<file path="config.mk">
export PLATFORM = asap7
export DESIGN_NAME = display_scan_ctrl
export DESIGN_NICKNAME = d
export VERILOG_FILES = /design/src/rtl/display_pkg.sv /design/src/rtl/display.sv /design/src/rtl/display_scan_ctrl.sv
export SDC_FILE = /design/constraint.sdc
export NUM_CORES = 1
export LEC_CHECK = 0
export BUFFER_PORTS_ARGS = -buffer_cell BUFx2_ASAP7_75t_R
export CORE_UTILIZATION = 55
export CORNER = TC
export DETAILED_ROUTE_END_ITERATION = 10
export PLACE_DENSITY_LB_ADDON = 0.12
export REMOVE_ABC_BUFFERS = 1
export SYNTH_ARGS = -nofsm -noshare
export SYNTH_HDL_FRONTEND = slang
export SYNTH_HIERARCHICAL = 1
export SYNTH_MINIMUM_KEEP_SIZE = 0
export SYNTH_SLANG_ARGS = --single-unit
</file>
<file path="constraint.sdc">
# times in ps, capacitances in fF
create_clock -name clk -period 407 [get_ports clk]
set_input_delay 0 -clock clk [delete_from_list [all_inputs] [get_ports clk]]
set_output_delay 0 -clock clk [all_outputs]
set_load 0.5 [all_outputs]
</file>
<file path="src/rtl/display_pkg.sv">
// Shared types and constants for the multiplexed seven-segment display scanner.
package display_pkg;

  typedef enum logic {
    SHOW = 1'b0,
    GAP  = 1'b1
  } scan_state_e;

  localparam logic [6:0] SEG_OFF = 7'h7F;

  // Counter width for a count range of n values; never narrower than one bit.
  function automatic int cnt_width(input int n);
    return (n <= 1) ? 1 : $clog2(n);
  endfunction

endpackage

</file>
<file path="src/rtl/display.sv">
// Combinational hex-to-seven-segment decoder, active-low, bit order g..a.
module display
  import display_pkg::*;
(
  input  logic [3:0] hex_i,
  output logic [6:0] seg_n_o
);

  always_comb begin
    seg_n_o = SEG_OFF;
    unique case (hex_i)
      4'h0: seg_n_o = 7'h40;
      4'h1: seg_n_o = 7'h79;
      4'h2: seg_n_o = 7'h24;
      4'h3: seg_n_o = 7'h30;
      4'h4: seg_n_o = 7'h19;
      4'h5: seg_n_o = 7'h12;
      4'h6: seg_n_o = 7'h02;
      4'h7: seg_n_o = 7'h78;
      4'h8: seg_n_o = 7'h00;
      4'h9: seg_n_o = 7'h10;
      4'hA: seg_n_o = 7'h08;
      4'hB: seg_n_o = 7'h03;
      4'hC: seg_n_o = 7'h46;
      4'hD: seg_n_o = 7'h21;
      4'hE: seg_n_o = 7'h06;
      4'hF: seg_n_o = 7'h0E;
      default: seg_n_o = SEG_OFF;
    endcase
  end

endmodule

</file>
<file path="src/rtl/display_scan_ctrl.sv">
// Scans N_DIGITS common-anode digits through one decoder, with dead-time between
// digits, leading-zero blanking and a shadow register committed only at frame wrap.
module display_scan_ctrl
  import display_pkg::*;
#(
  parameter int N_DIGITS    = 4,
  parameter int REFRESH_DIV = 50000,
  parameter int GAP_CYCLES  = 8
) (
  input  logic                    clk,
  input  logic                    rst,
  input  logic                    load,
  input  logic [4*N_DIGITS-1:0]   value,
  input  logic [N_DIGITS-1:0]     dp_in,
  input  logic                    blank_lz,
  output logic [6:0]              seg_n,
  output logic                    dp_n,
  output logic [N_DIGITS-1:0]     dig_n,
  output logic                    frame_done,
  output logic                    pending,
  output scan_state_e             state_dbg
);

  localparam int W     = 4 * N_DIGITS;
  localparam int DIV_W = cnt_width(REFRESH_DIV);
  localparam int GAP_W = cnt_width(GAP_CYCLES);
  localparam int IDX_W = cnt_width(N_DIGITS);

  localparam logic [DIV_W-1:0] DIV_LAST = DIV_W'(REFRESH_DIV - 1);
  localparam logic [GAP_W-1:0] GAP_LAST = GAP_W'((GAP_CYCLES > 0) ? GAP_CYCLES - 1 : 0);
  localparam logic [IDX_W-1:0] IDX_LAST = IDX_W'(N_DIGITS - 1);

  scan_state_e          state_q, state_d;
  logic [IDX_W-1:0]     idx_q, idx_d;
  logic [DIV_W-1:0]     div_q, div_d;
  logic [GAP_W-1:0]     gap_q, gap_d;

  logic [W-1:0]         act_val_q, act_val_d, sh_val_q, sh_val_d;
  logic                 act_blz_q, act_blz_d, sh_blz_q, sh_blz_d;
  logic [N_DIGITS-1:0]  act_dp_q, act_dp_d, sh_dp_q, sh_dp_d;
  logic                 pending_q, pending_d;

  logic [6:0]           seg_q, seg_d;
  logic                 dp_q, dp_d;
  logic [N_DIGITS-1:0]  dig_q, dig_d;
  logic                 fd_q, fd_d;

  logic                 wrap;
  logic                 zero_run;
  logic [N_DIGITS-1:0]  blank_mask;
  logic [3:0]           cur_nib;
  logic                 cur_blank;
  logic                 cur_dp;
  logic [N_DIGITS-1:0]  cur_sel_n;
  logic [6:0]           dec_seg_n;

  display u_display (
    .hex_i   (cur_nib),
    .seg_n_o (dec_seg_n)
  );

  // A digit is blanked when it and every more-significant nibble are zero.
  always_comb begin
    zero_run   = 1'b1;
    blank_mask = '0;
    for (int k = N_DIGITS - 1; k >= 1; k--) begin
      zero_run      = zero_run & (act_val_q[4*k +: 4] == 4'h0);
      blank_mask[k] = act_blz_q & zero_run;
    end
  end

  always_comb begin
    cur_nib   = '0;
    cur_blank = 1'b0;
    cur_dp    = 1'b0;
    cur_sel_n = '1;
    for (int k = 0; k < N_DIGITS; k++) begin
      if (idx_q == IDX_W'(k)) begin
        cur_nib      = act_val_q[4*k +: 4];
        cur_blank    = blank_mask[k];
        cur_dp       = act_dp_q[k];
        cur_sel_n[k] = 1'b0;
      end
    end
  end

  always_comb begin
    state_d = state_q;
    idx_d   = idx_q;
    div_d   = div_q;
    gap_d   = gap_q;
    wrap    = 1'b0;
    unique case (state_q)
      SHOW: begin
        if (div_q == DIV_LAST) begin
          div_d = '0;
          wrap  = (idx_q == IDX_LAST);
          idx_d = wrap ? '0 : idx_q + 1'b1;
          if (GAP_CYCLES > 0) state_d = GAP;
        end else begin
          div_d = div_q + 1'b1;
        end
      end
      GAP: begin
        if (gap_q == GAP_LAST) begin
          gap_d   = '0;
          state_d = SHOW;
        end else begin
          gap_d = gap_q + 1'b1;
        end
      end
      default: state_d = SHOW;
    endcase
  end

  // A load landing on the wrap cycle goes straight to the active set.
  always_comb begin
    act_val_d = act_val_q;
    act_blz_d = act_blz_q;
    act_dp_d  = act_dp_q;
    sh_val_d  = sh_val_q;
    sh_blz_d  = sh_blz_q;
    sh_dp_d   = sh_dp_q;
    pending_d = pending_q;
    if (load) begin
      sh_val_d  = value;
      sh_blz_d  = blank_lz;
      sh_dp_d   = dp_in;
      pending_d = 1'b1;
    end
    if (wrap) begin
      if (load) begin
        act_val_d = value;
        act_blz_d = blank_lz;
        act_dp_d  = dp_in;
        pending_d = 1'b0;
      end else if (pending_q) begin
        act_val_d = sh_val_q;
        act_blz_d = sh_blz_q;
        act_dp_d  = sh_dp_q;
        pending_d = 1'b0;
      end
    end
  end

  always_comb begin
    seg_d = SEG_OFF;
    dp_d  = 1'b1;
    dig_d = '1;
    fd_d  = wrap;
    if (state_q == SHOW && !cur_blank) begin
      seg_d = dec_seg_n;
      dp_d  = ~cur_dp;
      dig_d = cur_sel_n;
    end
  end

  always_ff @(posedge clk or posedge rst) begin
    if (rst) begin
      state_q   <= SHOW;
      idx_q     <= '0;
      div_q     <= '0;
      gap_q     <= '0;
      act_val_q <= '0;
      act_blz_q <= 1'b0;
      act_dp_q  <= '0;
      sh_val_q  <= '0;
      sh_blz_q  <= 1'b0;
      sh_dp_q   <= '0;
      pending_q <= 1'b0;
      seg_q     <= SEG_OFF;
      dp_q      <= 1'b1;
      dig_q     <= '1;
      fd_q      <= 1'b0;
    end else begin
      state_q   <= state_d;
      idx_q     <= idx_d;
      div_q     <= div_d;
      gap_q     <= gap_d;
      act_val_q <= act_val_d;
      act_blz_q <= act_blz_d;
      act_dp_q  <= act_dp_d;
      sh_val_q  <= sh_val_d;
      sh_blz_q  <= sh_blz_d;
      sh_dp_q   <= sh_dp_d;
      pending_q <= pending_d;
      seg_q     <= seg_d;
      dp_q      <= dp_d;
      dig_q     <= dig_d;
      fd_q      <= fd_d;
    end
  end

  assign seg_n      = seg_q;
  assign dp_n       = dp_q;
  assign dig_n      = dig_q;
  assign frame_done = fd_q;
  assign pending    = pending_q;
  assign state_dbg  = state_q;

endmodule
</file>
# [Word level (Yosys, flattened, before mapping)]
# Memory sizes are Yosys's and may differ from the RTL's.
# Cells that the tools add are included.
[totals] out_inout_bits=15 n_memories=1 mem_bits_ro=112 ff_bits=78 in_bits=24
[classes] n_mux=36 add_sub_neg=3 bitwise=7 reduce_logical=9 eq_ne=5
[mem_list] name="(name not given)" words=16 width=7 read_ports=1 rd_ports_with_merged_regs=0 write_ports=0 line="display.sv:11" source="unique case (hex_i)"
[op_table] cell="$mux 16" count=3
[op_table] cell="$mux 4" count=7
[op_table] cell="$mux 1" count=22
[op_table] cell="$add 16x1->16 const B" count=1
[op_table] cell="$eq 16x16->1 const B" count=1
[op_table] cell="$logic_not 4->1" count=3
[op_table] cell="$mux 7" count=1
[op_table] cell="$and 1x1->1" count=5
[op_table] cell="$eq 2x2->1 const B" count=2
[op_table] cell="$reduce_and 2->1" count=2
[op_table] cell="$add 3x1->3 const B" count=1
[op_table] cell="$eq 3x3->1 const B" count=1
[op_table] cell="$mux 3" count=1
[op_table] cell="$add 2x1->2 const B" count=1
[op_table] cell="$eq 2x1->1 const B" count=1
[op_table] cell="$logic_not 2->1" count=1
[op_table] cell="$mux 2" count=1
[op_table] cell="$not 1->1" count=2
[op_table] cell="$pmux 1 s2" count=1
[op_table] cell="$reduce_bool 2->1" count=1
[op_table] cell="$logic_and 1x1->1" count=1
[op_table] cell="$logic_not 1->1" count=1

# [Depth between registers and ports, before layout]
# Gate-level depths: netlist of run 1.
[depth] ltp_word=10 ltp_mapped=11 mapped_depth_nobuf=8

# [Hierarchy]
# The synthesis of run 1 kept the hierarchy.
[by_module_without_submodules] module="display_scan_ctrl" cells_per_inst=335 n_inst=1 area_each_um2=55.652
[by_module_without_submodules] module="display" cells_per_inst=32 n_inst=1 area_each_um2=3.149

# [Least setup slack after synthesis of run 1]
# No wires, ideal clock.
[synth_path] path_kind="reg2reg" start="register idx_q[0]" end="register seg_q[6] (netlist: seg_n[6])" n_path_buf=2 path_stages_with_launch=11 t_arrival_ps=312.0 t_required_ps=388.2 setup_slack_ps=76.1 path_cell_list="DFFASRHQNx1 -> BUFx2 -> BUFx2 -> NAND2x1 -> OA211x2 -> AO21x1 -> INVx2 -> AND2x2 -> AND3x1 -> AO21x1 -> OR2x2"
[synth_via] elab_chain_cells=7 word_cells_on_any_way=15 classes_between="eq/ne (3); mux (8); reduce/logical (3); memory (1)"
[synth_lines] item="start: declaration" line="display_scan_ctrl.sv:34" source="logic [IDX_W-1:0] idx_q, idx_d;"
[synth_lines] item="start signal: assignment" line="display_scan_ctrl.sv:177" source="idx_q <= idx_d;"
[synth_lines] item="$logic_not 2->1" line="display_scan_ctrl.sv:78" source="if (idx_q == IDX_W'(k)) begin"
[synth_lines] item="$mux 4 (3 in a row)" line="display_scan_ctrl.sv:78"
[synth_lines] item="$mux 4 *" line="display_scan_ctrl.sv:78"
[synth_lines] item="net cur_nib[3]" line="display_scan_ctrl.sv:51" source="logic [3:0] cur_nib;"
[synth_lines] item="$mem_v2 16x7 *"
[synth_lines] item="net dec_seg_n[6]" line="display_scan_ctrl.sv:55" source="logic [6:0] dec_seg_n;"
[synth_lines] item="$mux 7 *" line="display_scan_ctrl.sv:151" source="if (state_q == SHOW && !cur_blank) begin"
[synth_lines] item="net seg_d[6]" line="display_scan_ctrl.sv:43" source="logic [6:0] seg_q, seg_d;"
[synth_lines] item="end signal: assignment" line="display_scan_ctrl.sv:187" source="seg_q <= seg_d;"
[synth_lines] item="end: declaration" line="display_scan_ctrl.sv:43"
# Mark *: on every way through the listed nets, which the timed path passes. The rest lies on a longest branch.
# A chain may end at the register's enable or synchronous reset.

# [Worst setup path in the final report of run 1]
[layout_path] start="register div_q[2]" end="register act_dp_q[2]"
[layout_via] elab_chain_cells=4
[layout_lines] item="start: declaration" line="display_scan_ctrl.sv:35" source="logic [DIV_W-1:0] div_q, div_d;"
[layout_lines] item="start signal: assignment" line="display_scan_ctrl.sv:178" source="div_q <= div_d;"
[layout_lines] item="$eq 16x16->1" line="display_scan_ctrl.sv:95" source="if (div_q == DIV_LAST) begin"
[layout_lines] item="$mux 1" line="display_scan_ctrl.sv:95"
[layout_lines] item="$mux 1" line="display_scan_ctrl.sv:93" source="unique case (state_q)"
[layout_lines] item="$reduce_and 2->1 (no source line)"
[layout_lines] item="end signal: assignment" line="display_scan_ctrl.sv:182" source="act_dp_q <= act_dp_d;"
[layout_lines] item="end: declaration" line="display_scan_ctrl.sv:40" source="logic [N_DIGITS-1:0] act_dp_q, act_dp_d, sh_dp_q, sh_dp_d;"
# Every way passes these cells.

==> flow_results.org, run 1 <==
** STA
- Setup slack closes at between 50 and 60 ps.
- Setup repair after global routing left no endpoint under its margin.
- Clock skew after layout :: about 7.2 ps
- Minimum clock period after layout :: roughly 360 ps
- Final Slew Violations :: 0
- Hold Violations, Final :: 0
- Dividing the final minimum period by the clock period gives 0.872.
- Slew of the pin with the lowest slew margin :: ~150 ps
- Highest attainable clock frequency :: roughly 2800 MHz
- Total Neg Setup Slack :: 0 ps
- Setup violations remaining at the end of the flow were counted as 0.
- In this run the tightest slew margin relative to its limit is 0.542.

** Detailed routing
- 1st-iter DRT viols :: between 100 and 150
- Final Routed Wirelength :: a little over 1 mm
- Remaining antenna violation count after routing :: 0
- The first detailed-routing pass took 3 iterations.
- Detailed-routed wire length on M4 :: 73 microns
- For this run, design rule violations remaining after detail routing come to 0.
- Dividing the detail-routed wire length by the instance count gives approximately 1.6 microns.
- Vias per cell :: between 6 and 7
- Vias after detailed routing :: a little under 4000
- Post-route M2 wirelength :: approximately 380 microns
- After detailed routing, the M3 layer carries between 500 and 600 microns of wire.

** Clocking
- Number of CTS-inserted buffers :: 9
- CTS tree :: built
- Cts-stage hold buffer count :: 89
- Clock-pin transition on the worst setup and hold timing paths :: 41 ps
- The H-tree was split into 3 levels.
- Clock tree sinks :: 78
- Number of resized instances in the post-cts repair step :: 0
- Clock latency at the later pin of the worst-skew pair :: around 68 ps
- Clock Root Buffer :: BUFx2_ASAP7_75t_R
- Once the clock tree was built, the setup fixing pass inserted 0 buffers.
- Counting along the longest clock path gives a buffer depth of 2.

** Setup path
- The worst setup path is launched from a flop.
- Type of the worst setup path :: reg2reg
- Critical Path End Type :: flop
- Largest fanout on the critical path :: 21
- STA puts the critical path data arrival time at 405 ps.
- Endpoint required time on the critical path :: approximately 460 ps

** Global routing
- Vias in the first global route :: 3807
- Entering global routing, the biggest net connects 54 pins.
- Wire length of the first global-routing pass :: about 1.7 mm
- For this run the aggregate overflow at the end of global routing stands at 0.
- GR Util All Layers :: 0.0874

** Floorplanning
- The die is 12.3 microns wide.
- During I/O placement, the number of pins put on the boundary was 39.
- After floorplanning, the core was sized to cover approximately 100 sq um.
- DIE AREA :: roughly 150 sq um
- After floorplanning, the core was divided into 37 placement rows.
- The die is 12.3 microns tall.
- Initial core utilization :: 0.574

** Placement
- Worst setup timing slack at the placement stage :: between 60 and 70 ps
- Total of buffers placed on input and output ports :: 38
- At the end of routability-driven placement, the weighted congestion stood at around 0.53.
- Dpl hpwl :: around 670 microns

** Synthesis
- The share of synthesized area in the top cell type comes to 0.503.
- Of the total synthesized cell area, the portion taken by XOR and XNOR cells is 0.0357.
- Seq cells post-synth :: approximately 80
- Share of the yosys chip area belonging to registers :: 0.503
- Syn Area/Cell :: ~0.16 sq um
- The cell count after synthesis came out at roughly 370.
- Cell type with the largest total area after synthesis :: DFFASRHQNx1_ASAP7_75t_R
- For this run, the leading register cell type out of synthesis is DFFASRHQNx1_ASAP7_75t_R.
- By area, the combinational part of the netlist is dominated by compound AO/OA/AOI/OAI gates.
- Yosys cell types :: 39
- Of the total synthesized cell area, the portion taken by full adders, half adders and majority gates is 0.00223.
- The synthesized-area fraction occupied by ao, oa, aoi and oai cells came to 0.219.
- Yosys printed 33 warnings.
- In the synthesized netlist the async set-or-reset flop fraction comes to 1.00.
- Post-synthesis cell area :: 58.8 sq um
- Of the total synthesized cell area, the portion taken by AND, OR, NAND and NOR gates is 0.158.
- Sorting the synthesized cells by area gives the leading types as DFFASRHQNx1_ASAP7_75t_R (50%), OA31x2_ASAP7_75t_R (7.8%), NAND2x1_ASAP7_75t_R (5.5%).

** Cells and area
- Once layout is complete, the utilization of the core stands at 0.718.
- In the final layout, flip-flops and latches occupy about 30 sq um.
- In the final layout, the multi-input gates occupy between 20 and 25 sq um.
- Final-layout fill cell count :: about 520
- The repair_antennas step left the layout with diodes totalling 0.
- Synth-to-Final Area Change :: 25.2%
- Count of nets after finishing :: between 500 and 600
- In the final layout, the share of cells above drive strength 1 is 0.443.

** Status
- The flow ran to the end, and the final reports show no timing, DRC or antenna violations.

** Power and ir drop
- Cell leakage power :: between 50 and 60 nW
- Power spread over the standard cell area amounts to between 5000 and 6000 mW/mm^2.
- Maximum vdd ir drop :: around 2500 uV

** Worst hold path
- Path class of the lowest-slack min-delay path :: in2async

** Job
- Max cap viols :: 0
-- per-stage QoR --
stage	instances	cell area (sq um)	power, mW	hold WS, ps
floorplan	422	59.7	0.235	10.8
global route	649	73.6	0.401	0.00447
detailed placement	541	65.5	0.246	28.4
global placement	541	65.5	0.245	28.7
finish	649	73.6	0.387	4.13
CTS	646	73.4	0.387	0.00595
-- cell families (layout without fill, tap and decap cells) --
| group | count (synthesis) | in the layout |
|---|---|---|
| AO/OA/AOI/OAI | 103 | 103 |
| adder cells (fa/ha/maj) | 1 | 1 |
| flip-flops | 78 | 78 |
| buffers and inverters | 71 | 202 |
| AND/OR/NAND/NOR | 100 | 100 |
| XOR/XNOR | 13 | 13 |
| other | 1 | 78 |
-- routing by layer --
| layer | global-route usage | part of all wire |
|---|---|---|
| M5 | 0.0290 | 0.025 |
| M3 | 0.180 | 0.53 |
| M4 | 0.0241 | 0.072 |
| M2 | 0.196 | 0.38 |
| M6 | 0 | 0 |
| M7 | 0 | 0 |
-- power breakdown --
part / internal, mW / total (mW) / leakage [nW] / switching (mW)
sequential: 0.181 / 0.187 / 13.8 / 0.00523
combinational: 0.0390 / 0.0707 / 35.2 / 0.0317
clock: 0.0498 / 0.130 / 1.68 / 0.0802
-- cell usage after synthesis (2+ instances only) --
cell type                number
OR5x1_ASAP7_75t_R             3
AO21x1_ASAP7_75t_R           33
BUFx3_ASAP7_75t_R             4
OR2x2_ASAP7_75t_R            14
NAND2x1_ASAP7_75t_R          37
OAI21x1_ASAP7_75t_R          10
BUFx2_ASAP7_75t_R            12
XNOR2x2_ASAP7_75t_R           5
BUFx6f_ASAP7_75t_R            3
AND3x1_ASAP7_75t_R            9
NOR2x1_ASAP7_75t_R            4
DFFASRHQNx1_ASAP7_75t_R      78
XOR2x2_ASAP7_75t_R            7
OR4x1_ASAP7_75t_R             6
INVx1_ASAP7_75t_R            46
OA211x2_ASAP7_75t_R           7
OA21x2_ASAP7_75t_R           26
OA31x2_ASAP7_75t_R           21
AND4x1_ASAP7_75t_R            2
OR3x1_ASAP7_75t_R            11
BUFx12f_ASAP7_75t_R           3
AND2x2_ASAP7_75t_R            9
-- final timing paths --
| check | cells past startpoint | endpoint | startpoint | slack [ps] |
|---|---|---|---|---|
| min reg2reg | 2 | div_q[3] | div_q[3] | 69 |
| max in group asynchronous | 6 | sh_val_q[14] | rst | 316 |
| min in group clk | 6 | sh_dp_q[3] | dp_in[3] | 16 |
| max reg2reg | 5 | act_dp_q[2] | div_q[2] | 52 |
| max | 5 | act_dp_q[2] | div_q[2] | 52 |
| min | 5 | dig_n[0] | rst | 4 |
-- critical path, cell delays in order, from the launching register on --
cell                     delay (ps)
DFFASRHQNx1_ASAP7_75t_R          78
OR2x2_ASAP7_75t_R                35
OR4x1_ASAP7_75t_R                40
OR4x1_ASAP7_75t_R                84
NOR3x2_ASAP7_75t_R               61
AO21x1_ASAP7_75t_R               32
-- area by class of cell --
| cell class | count | area share |
|---|---|---|
| Clock buffer | 12 | 0.0154 |
| Clock inverter | 4 | 0.00455 |
| Inverter | 49 | 0.0317 |
| Multi-Input combinational cell | 217 | 0.332 |
| Sequential cell | 78 | 0.402 |
| Tap cell | 74 | 0.0293 |
| Tie cell | 78 | 0.0463 |
| Timing Repair Buffer | 137 | 0.139 |
-- state kept, by name, summed over array words and instances (netlist names) --
name and cells:
act_blz_q 1, sh_dp_q 4, act_dp_q 4, idx_q 2, div_q 16, gap_q 3
dp_n 1, state_dbg 1, pending 1, seg_n 7, act_val_q 16, sh_val_q 16
dig_n 4, sh_blz_q 1, frame_done 1
-- placed cells by master (no fill, tap or decap), drive strengths merged --
master       n
OA21        26
AO32         1
NOR3         1
BUF        149
TIEHI       78
AND2        10
OA211        7
AND3         9
XNOR2        6
AND5         1
NAND2       37
NOR2         4
INV         53
AO21        34
AO221        1
MAJ          1
OA31        21
OR3         12
XOR2         7
AND4         2
OR4          6
OR5          4
OR2         14
AO22         2
DFFASRHQN   78
OAI21       10
OA22         1
(Power assumes the default switching activity.)
==> run 2: changes to the inputs <==
- clock period: 407 -> 360 ps (I/O delays scaled with it)
==> run 2 against run 1 <==
Net effect:
- power is 13% higher
- largest power group unchanged
- first-iteration DRC count fell by 35%
- hold slack improved by 0.96 ps
- cell area decreased by 0.91%
- final cell count is 1.7% lower
==> flow_results.org, run 2 (synthesized netlist as in run 1, its figures left out) <==
** Floorplanning
- The initial utilization of the core area, before any placement, comes to 0.574.
- From bottom edge to top edge, the die measures about 12 microns.
- Die W :: 12.3 microns
- For this design the top-level I/O count stands at 39.
- Core Footprint :: around 100 sq um
- DIE AREA :: ~150 sq um
- In this run the core area contains 37 standard-cell rows.

** Setup path
- The slowest stage of the critical path is the DFFASRHQNx1_ASAP7_75t_R cell.
- Data arrival at the endpoint of the critical path :: 405 ps
- R2R Setup Slk :: 16 ps
- Crit Reg-Reg Startpoint :: state_dbg
- Critical path launch point type :: flop
- The worst register-to-register path ends at pending.
- Timing startpoint of the critical path :: state_dbg
- Delay-heaviest family, CP :: simple AND/OR/NAND/NOR gates
- The worst setup path is captured at a flop.
- Data on the critical path is required at its endpoint by between 400 and 500 ps.
- Largest fanout on the critical path :: 10
- The setup path with the least slack is of type reg2reg.
- Worst reg2reg path depth :: 6
- Critical path, cell by cell :: INVx8, OR3x2, OR5x1, OR2x2, OA22x2, BUFx2
- The most critical setup path has its endpoint at pending.
- Worst path buffer plus inverter count :: 2
- For this run, the slowest stage of the critical path takes 86 ps.
- Instance count on the critical path :: 6

** Detailed routing
- WL per Instance :: between 1.5 and 2 microns
- The first routing iteration left 78 violations.
- Vias per cell :: approximately 6.1
- Remaining antenna violation count after routing :: 0
- Length of routed M3 wiring :: ~530 microns
- Detailed-routed wire length on M4 :: roughly 87 microns
- Before antenna repair, the detailed router went through 3 iterations.
- For this run, design rule violations remaining after detail routing come to 0.
- Wires add up to between 1 and 1.5 mm.
- Vias after detailed routing :: between 3000 and 4000
- For this block, wires on M2 add up to around 370 microns.

** Clocking
- Number of CTS-inserted buffers :: 9
- CTS tree :: built
- The clock passes through at most 2 buffers.
- Clock tree sinks :: between 70 and 80
- Once the clock tree was built, the setup fixing pass inserted 0 buffers.
- Clock latency at the later pin of the worst-skew pair :: about 64 ps
- Clock-pin transition on the worst setup and hold timing paths :: between 30 and 40 ps
- CTS H-tree depth :: 3
- Clock Root Buffer :: BUFx2_ASAP7_75t_R

** STA
- Setup repair after global routing left no endpoint under its margin.
- For the pin with the worst max-slew slack, the measured transition is between 100 and 150 ps.
- Hold Violations, Final :: 0
- Of the available clock period, the critical path in the final layout requires 0.954.
- Final Slew Violations :: 0
- On the final layout, the worst hold slack is around 5.1 ps.
- Headroom to the max-slew limit came out at 0.548.
- Based on the critical path, the design can be clocked at up to just under 3000 MHz.
- Number of failing setup endpoints in the final timing report :: 0
- The clock arrives with 5.89 ps of skew.
- The worst path in the final design needs a cycle of around 340 ps, including I/O delays and setup.

** Job
- Across the run, the number of max-cap violations was 0.

** Placement
- Dpl hpwl :: between 600 and 700 microns
- Total of buffers placed on input and output ports :: 38
- Final weighted congestion in routability-driven placement :: ~0.56

** Cells and area
- Largest regs :: act_val_q: 16 flops, div_q: 16 flops, sh_val_q: 16 flops
- The library cell used most frequently in the layout, excluding fill and tap cells, is BUFx2_ASAP7_75t_R.
- In the layout the commonest cells are BUFx2_ASAP7_75t_R (127), DFFASRHQNx1_ASAP7_75t_R (78), TIEHIx1_ASAP7_75t_R (78).
- At the end of the flow, the number of nets in the layout was approximately 590.
- Fin util :: 0.712
- Synth-to-Final Area Change :: 24.1%
- Diode insertion count for antenna repair :: 0
- Of the cells placed in the final design, the portion with a size suffix greater than 1 is 0.433.

** Global routing
- Leftover overflow at the end of global routing :: 0
- Wire length of the first global-routing pass :: between 1.5 and 2 mm
- Maximum number of pins on one net before global-route repair :: 43
- Vias in the first global route :: between 3000 and 4000
- For this run, the total global-route usage over all layers was measured as 0.0846.

** Worst hold path
- Path class of the lowest-slack min-delay path :: in2async

** Power and ir drop
- Cell leakage power :: 50.4 nW
- Total power draw :: between 0.4 and 0.5 mW
- Total power per unit cell area :: around 6000 mW/mm^2
- VDD sags by at most approximately 2800 uV.

** Status
- The flow ran to the end, and the final reports show no timing, DRC or antenna violations.
-- run 2: cell count changes in the layout (fill, tap and decap cells not counted), sizes merged --
cell,before,now
BUF,149,142
INV,53,49
-- run 2: final cells by class --
class                   instances  area (sq um)
inverters                      49          2.33
multi-input cells             217          24.4
well taps                      74          2.16
fillers                       530          29.5
clock buffers                  14          1.46
repair buffers                128          9.61
tie cells                      78          3.41
flip-flops and latches         78          29.6
-- run 2: metrics by stage --
step / setup slack (ps) / std cells / setup TNS (ps) / area [sq um]
6_report: 16.4 / 638 / 0 / 73.0
5_1_grt: 12.7 / 638 / 0 / 73.0
4_1_cts: 18.3 / 629 / 0 / 72.3
3_5_place_dp: 33.2 / 545 / 0 / 65.8
3_3_place_gp: 36.0 / 545 / 0 / 65.8
2_1_floorplan: -52.2 / 422 / -1458 / 59.7
-- run 2: power by group --
group	total, mW	switching, mW	internal [mW]
logic	0.0778	0.0353	0.0425
registers	0.211	0.00581	0.205
clock network	0.148	0.0809	0.0671
-- run 2: how the worst min path moves through the flow --
stage,start,to,slack [ps],cells after the start
global placement,rst,state_dbg,28,2
floorplan,load,pending,11,1
finish,rst,dig_n[1],5,5
global route,value[7],sh_val_q[7],0.2,5
detailed placement,rst,state_dbg,28,2
CTS,value[8],sh_val_q[8],0.8,5
-- run 2: per-layer routing --
| metal | share of wire | vias up | track usage |
|---|---|---|---|
| M5 | 0.030 | 0 | 0.0301 |
| M4 | 0.086 | 36 | 0.0198 |
| M2 | 0.36 | 2148 | 0.189 |
| M7 | 0 | - | 0 |
| M6 | 0 | 0 | 0 |
| M3 | 0.52 | 185 | 0.176 |
| M1 | - | 1529 | - |
-- run 2: worst register-to-register path: cells and delay by family, from the launching register on --
kind / cells / stage delay (ps)
simple gates: 3 / 186
flops: 1 / 86
compound gates: 1 / 37
buf+inv: 2 / 32
-- run 2: what timing repair did --
action | in CTS | in global routing
endpoints found under the hold margin | 61 | 9
resized for setup | 0 | 0
hold buffers | 70 | 9
